==> src/rtl/piso_serializer_pkg.sv <==
// Shared types and constants for the parallel-in serial-out serializer.
// The default width is shared with the upstream 4-bit parallel register.
package piso_serializer_pkg;

   localparam int unsigned PISO_WIDTH = 4;

   typedef enum logic {
      IDLE  = 1'b0,
      SHIFT = 1'b1
   } piso_state_e;

endpackage

==> src/rtl/piso_serializer_hold_reg.sv <==
// Single-entry holding buffer that parks the next word while the current one shifts out.
// Owns the buffered word, its full flag, and the upstream ready signal.
module piso_hold_reg #(
   parameter int unsigned WIDTH = 4
) (
   input  logic             clk,
   input  logic             rst,
   input  logic             load_i,
   input  logic             clear_i,
   input  logic [WIDTH-1:0] d_i,
   output logic [WIDTH-1:0] hold_o,
   output logic             hold_full_o,
   output logic             d_ready_o
);

   logic [WIDTH-1:0] hold_q;
   logic             full_q;

   // Load and clear never coincide: a load needs ready, which a full buffer withholds.
   always_ff @(posedge clk or posedge rst) begin
      if (rst) begin
         hold_q <= '0;
         full_q <= 1'b0;
      end else if (load_i) begin
         hold_q <= d_i;
         full_q <= 1'b1;
      end else if (clear_i) begin
         full_q <= 1'b0;
      end
   end

   assign hold_o      = hold_q;
   assign hold_full_o = full_q;
   assign d_ready_o   = !full_q;

endmodule

==> src/rtl/piso_serializer.sv <==
// Parallel-in serial-out stage: accepts words over valid/ready and emits one bit per cycle
// with valid/last framing; a one-word holding buffer lets consecutive words stream gap-free.
module piso_serializer
   import piso_serializer_pkg::*;
#(
   parameter int unsigned WIDTH     = PISO_WIDTH,
   parameter bit          MSB_FIRST = 1'b1
) (
   input  logic             clk,
   input  logic             rst,
   input  logic [WIDTH-1:0] d,
   input  logic             d_valid,
   output logic             d_ready,
   output logic             q,
   output logic             q_valid,
   output logic             q_last,
   output logic             busy
);

   localparam int unsigned     CNT_W    = (WIDTH > 1) ? $clog2(WIDTH) : 1;
   localparam logic [CNT_W-1:0] CNT_LAST = CNT_W'(WIDTH - 1);

   piso_state_e      state_q;
   logic [WIDTH-1:0] sr_q;
   logic [CNT_W-1:0] cnt_q;

   logic [WIDTH-1:0] hold;
   logic             hold_full;
   logic             ready;
   logic             accept;
   logic             shifting;
   logic             last_bit;
   logic             hold_load;
   logic             hold_clear;
   logic [WIDTH-1:0] sr_shift;

   assign shifting   = (state_q == SHIFT);
   assign accept     = d_valid && ready;
   assign last_bit   = shifting && (cnt_q == CNT_LAST);
   assign hold_load  = accept && shifting && !last_bit;
   assign hold_clear = last_bit && hold_full;
   assign sr_shift   = MSB_FIRST ? {sr_q[WIDTH-2:0], 1'b0} : {1'b0, sr_q[WIDTH-1:1]};

   piso_hold_reg #(
      .WIDTH(WIDTH)
   ) u_hold (
      .clk        (clk),
      .rst        (rst),
      .load_i     (hold_load),
      .clear_i    (hold_clear),
      .d_i        (d),
      .hold_o     (hold),
      .hold_full_o(hold_full),
      .d_ready_o  (ready)
   );

   // On the last bit the buffered word wins over a fresh accept; the two cannot both be pending.
   always_ff @(posedge clk or posedge rst) begin
      if (rst) begin
         state_q <= IDLE;
         sr_q    <= '0;
         cnt_q   <= '0;
      end else if (state_q == IDLE) begin
         if (accept) begin
            sr_q    <= d;
            cnt_q   <= '0;
            state_q <= SHIFT;
         end
      end else begin
         if (last_bit) begin
            cnt_q <= '0;
            if (hold_full) begin
               sr_q <= hold;
            end else if (accept) begin
               sr_q <= d;
            end else begin
               sr_q    <= sr_shift;
               state_q <= IDLE;
            end
         end else begin
            sr_q  <= sr_shift;
            cnt_q <= CNT_W'(cnt_q + 1'b1);
         end
      end
   end

   assign d_ready = ready;
   assign q       = shifting && (MSB_FIRST ? sr_q[WIDTH-1] : sr_q[0]);
   assign q_valid = shifting;
   assign q_last  = last_bit;
   assign busy    = shifting || hold_full;

endmodule

==> config.mk <==
export PLATFORM = asap7
export DESIGN_NAME = piso_serializer
export DESIGN_NICKNAME = d
export VERILOG_FILES = /design/src/rtl/piso_serializer_pkg.sv /design/src/rtl/piso_serializer_hold_reg.sv /design/src/rtl/piso_serializer.sv
export SDC_FILE = /design/constraint.sdc
export NUM_CORES = 1
export LEC_CHECK = 0
export ABC_CLOCK_PERIOD_IN_PS = 150
export BUFFER_PORTS_ARGS = -buffer_cell BUFx4_ASAP7_75t_R
export CORE_AREA = 0.5 0.5 5.2 5.4
export CORNER = BC
export DETAILED_ROUTE_END_ITERATION = 16
export DIE_AREA = 0 0 5.7 5.9
export PLACE_DENSITY_LB_ADDON = 0.15
export SLEW_MARGIN = 15
export SYNTH_ARGS = -nofsm -noshare
export SYNTH_HDL_FRONTEND = slang
export SYNTH_SLANG_ARGS = --single-unit
==> constraint.sdc <==
# times in ps, capacitances in fF
create_clock -name clk -period 150 [get_ports clk]
set_clock_uncertainty 20 [all_clocks]
set_input_delay 22.5 -clock clk [delete_from_list [all_inputs] [get_ports clk]]
set_output_delay 22.5 -clock clk [all_outputs]
set_load 5 [all_outputs]
==> impl_results.html <==
<table>
<tr><th>Metric</th><th>Value</th></tr>
<tr><th colspan="2">Global route</th></tr>
<tr><td>GRT overflow</td><td>0</td></tr>
<tr><td>Global-route wire length before repair</td><td>385 um</td></tr>
<tr><td>Overall fraction of global-route tracks in use</td><td>0.0926</td></tr>
<tr><td>Largest net degree at the start of global routing</td><td>13</td></tr>
<tr><td>Vias in the first global route</td><td>890</td></tr>
<tr><th colspan="2">Cells and area</th></tr>
<tr><td>Layout net count</td><td>approximately 140</td></tr>
<tr><td>Multi-input gate area in the final layout</td><td>5.15 sq um</td></tr>
<tr><td>Area growth from synthesis to layout</td><td>59.1%</td></tr>
<tr><td>Register area</td><td>approximately 4.5 sq um</td></tr>
<tr><td>Highest-count cells in the layout ignoring fill and taps</td><td>BUFx3, DFFASRHQNx1, TIEHIx1</td></tr>
<tr><td>Number of filler instances in the final layout</td><td>102</td></tr>
<tr><td>Diodes inserted</td><td>0</td></tr>
<tr><td>Most frequent standard cell in the layout excluding fill and tap cells</td><td>BUFx3</td></tr>
<tr><td>Share of final-layout standard cells stronger than drive strength 1</td><td>0.539</td></tr>
<tr><th colspan="2">Setup path</th></tr>
<tr><td>Kind of capture point of the worst setup path</td><td>output pin</td></tr>
<tr><td>Depth of the most critical reg-to-reg path</td><td>7</td></tr>
<tr><td>Critical Path Source</td><td>cnt_q[1]$_DFFE_PP0P_</td></tr>
<tr><td>WP data required</td><td>108 ps</td></tr>
<tr><td>Worst reg-to-reg setup slack</td><td>-33 ps</td></tr>
<tr><td>Endpoint of the lowest-slack register-to-register path</td><td>sr_q[0]$_DFFE_PP0P_</td></tr>
<tr><td>Worst setup SP type</td><td>flip-flop</td></tr>
<tr><td>Reg-to-Reg Start</td><td>cnt_q[1]$_DFFE_PP0P_</td></tr>
<tr><td>Maximum fanout encountered on the critical timing path</td><td>3</td></tr>
<tr><td>End of the critical path</td><td>q_last</td></tr>
<tr><td>Critical path type</td><td>flip-flop to output pin</td></tr>
<tr><td>Data arrival at the endpoint of the critical path</td><td>142 ps</td></tr>
<tr><th colspan="2">Pwr</th></tr>
<tr><td>Power density normalized to cell area</td><td>61800 mW/mm^2</td></tr>
<tr><td>Leakage component of the power</td><td>just under 10 nW</td></tr>
<tr><td>IR Drop Worst-Case VDD</td><td>roughly 0.021 V</td></tr>
<tr><th colspan="2">STA</th></tr>
<tr><td>Clock period minus worst slack</td><td>about 180 ps</td></tr>
<tr><td>Final hold vios</td><td>0</td></tr>
<tr><td>Setup repair after global routing missed its margin</td><td>true</td></tr>
<tr><td>Final setup violation count</td><td>16</td></tr>
<tr><td>Final worst slack</td><td>-34.7 ps</td></tr>
<tr><td>Worst-margin pin slew</td><td>75.8 ps</td></tr>
<tr><td>Total count of max-transition violations in the final report</td><td>0</td></tr>
<tr><td>Tightest slew margin relative to the limit</td><td>0.763</td></tr>
<tr><td>FMAX</td><td>about 5.4 GHz</td></tr>
<tr><td>Hold_ws</td><td>3.41 ps</td></tr>
<tr><td>Part of the cycle the worst path needs</td><td>1.23</td></tr>
<tr><th colspan="2">Job</th></tr>
<tr><td>Number of max-cap violations</td><td>0</td></tr>
<tr><th colspan="2">Placement</th></tr>
<tr><td>Pre-CTS setup slack</td><td>-15.0 ps</td></tr>
<tr><td>IO buf count</td><td>11</td></tr>
<tr><td>Final GP Congestion</td><td>slightly below 0.5</td></tr>
<tr><td>Detailed placement HPWL</td><td>149 um</td></tr>
<tr><th colspan="2">CTS</th></tr>
<tr><td>Level count of the clock H-tree</td><td>1</td></tr>
<tr><td>Clock edge transition at the registers on the reported setup and hold paths</td><td>16 ps</td></tr>
<tr><td>TritonCTS clock tree</td><td>built</td></tr>
<tr><td>Clock latency on the worst-skew pair</td><td>30 ps</td></tr>
<tr><td>Clk root buf</td><td>BUFx2</td></tr>
<tr><td>Num Clock Sinks</td><td>12</td></tr>
<tr><td>Clock Path Buffers</td><td>2</td></tr>
<tr><td>Number of buffers created by CTS</td><td>3</td></tr>
<tr><th colspan="2">Yosys</th></tr>
<tr><td>Cell type with the highest aggregate area in the netlist</td><td>DFFASRHQNx1</td></tr>
<tr><td>Cell area after synthesis</td><td>approximately 10 sq um</td></tr>
<tr><td>Warnings, synthesis</td><td>1</td></tr>
<tr><td>Library cells used by synthesis</td><td>22</td></tr>
<tr><td>Mean cell area of the mapped netlist</td><td>about 0.14 sq um</td></tr>
<tr><td>Post-synth ARST share</td><td>1.00</td></tr>
<tr><td>Synthesized netlist cell count</td><td>72</td></tr>
<tr><td>Fraction of synthesized cell area taken by the top area cell type</td><td>0.443</td></tr>
<tr><td>Synth area leaders</td><td>DFFASRHQNx1, OA21x2, NAND2x1, AO21x1, NOR2x1</td></tr>
<tr><td>Number of register bits inferred by synthesis</td><td>12</td></tr>
<tr><td>Part of the Yosys area used for sequential elements</td><td>0.443</td></tr>
<tr><td>Predominant post-synthesis flop cell</td><td>DFFASRHQNx1</td></tr>
<tr><th colspan="2">Die</th></tr>
<tr><td>Width of the die</td><td>5.70 um</td></tr>
<tr><td>Site Rows</td><td>18</td></tr>
<tr><td>Area of the core</td><td>22.6 sq um</td></tr>
<tr><td>Die area</td><td>33.6 sq um</td></tr>
<tr><td>I/O pin count</td><td>12</td></tr>
<tr><td>Starting Density</td><td>0.455</td></tr>
<tr><td>Overall die height</td><td>roughly 5.9 um</td></tr>
<tr><th colspan="2">Drt</th></tr>
<tr><td>Detailed-route via count</td><td>872</td></tr>
<tr><td>Post-detailed-route wirelength per cell</td><td>about 1.3 um</td></tr>
<tr><td>Post-Route WL</td><td>approximately 220 um</td></tr>
<tr><td>Remaining antenna violation count</td><td>0</td></tr>
<tr><td>Drt pass-1 iters</td><td>3</td></tr>
<tr><td>Drt first-iter violations</td><td>8</td></tr>
<tr><td>Post-detailed-route DRC marker count</td><td>0</td></tr>
<tr><td>Vias per std cell</td><td>5.32</td></tr>
<tr><th colspan="2">Worst hold path</th></tr>
<tr><td>Worst min path class</td><td>input pin to asynchronous set/reset pin</td></tr>
<tr><th colspan="2">Status</th></tr>
<tr><td>Violated checks</td><td>setup timing</td></tr>
<tr><td>Result of the run</td><td>complete, but fails checks</td></tr>
</table>
cell usage after synthesis (2+ instances only):
cell,count
NAND2x1,9
DFFASRHQNx1,12
NOR2x1,5
OA21x2,8
BUFx3,2
AND2x2,2
AND3x1,3
OR3x1,2
INVx1,6
OAI22x1,3
AO21x1,7
BUFx6f,2
AO22x1,2
area by class of cell:
class / count / share of cell area
well taps: 36 / 0.0643
tie cells: 12 / 0.0321
multi-input cells: 48 / 0.315
inverters: 7 / 0.0214
clock buffers: 3 / 0.0134
repair buffers: 46 / 0.275
flip-flops and latches: 12 / 0.279
metrics by stage:
stage                      util  cell area (sq um)  setup TNS (ps)  std cells  power [W]
after floorplan               -               10.9            -220         83   0.000650
after global placement    0.612               13.8            -108        140   0.000780
after detailed placement  0.612               13.8            -116        140   0.000786
after CTS                 0.714               16.1            -240        163   0.000988
after global routing      0.724               16.3            -354        164    0.00104
final                     0.724               16.3            -296        164    0.00101
sequential cells by signal, summed over array words and instances (netlist names):
signal,flops
cnt_q,2
q_valid,1
sr_q,4
u_hold.hold_full_o,1
u_hold.hold_o,4
metal layers:
layer	wire length, um	up-vias	track usage
M1	-	341	-
M2	79	476	0.190
M3	120	45	0.207
M4	16	10	0.0282
M5	4	0	0.0248
M6	0	0	0
M7	0	-	0
repair_timing:
item,in CTS,in global routing
resized for setup,16,2
setup endpoints to repair,14,16
setup buffers,14,2
pin swaps,7,7
cloned,1,0
hold buffers,5,0
hold endpoints to repair,16,0
where the power goes:
part | total, W | switching [W] | internal, W
clock | 0.0000653 | 0.0000383 | 0.0000271
combinational | 0.000690 | 0.000298 | 0.000392
sequential | 0.000254 | 0.0000423 | 0.000212
worst max-delay path: stages (launching register included):
cell         delay, ps
DFFASRHQNx1         44
BUFx3               17
OR3x1               26
INVx2               10
BUFx6f              15
worst min-delay path by stage:
stage                        startpoint                           end  slack, ps  cells after the start
floorplan                           rst          cnt_q[0]$_DFFE_PP0P_          4                      1
global placement    sr_q[3]$_DFFE_PP0P_           sr_q[3]$_DFFE_PP0P_         19                      1
detailed placement  sr_q[3]$_DFFE_PP0P_           sr_q[3]$_DFFE_PP0P_         19                      1
CTS                                d[0]  u_hold.hold_o[0]$_DFFE_PP0P_          4                      3
global route                       d[0]  u_hold.hold_o[0]$_DFFE_PP0P_          3                      3
finish                              rst             q_valid$_DFF_PP0_          3                      3
kinds of logic (layout without fill, tap and decap cells):
family	count (synthesis)	count (layout)	synth area share
other	1	12	0.00426
AOI/OAI and AO/OA	24	24	0.259
DFF	12	12	0.443
xor gates and xnor gates	1	1	0.0156
and+or+nand+nor	23	23	0.202
buffers and inverters	11	56	0.0767
(Power assumes the default switching activity.)
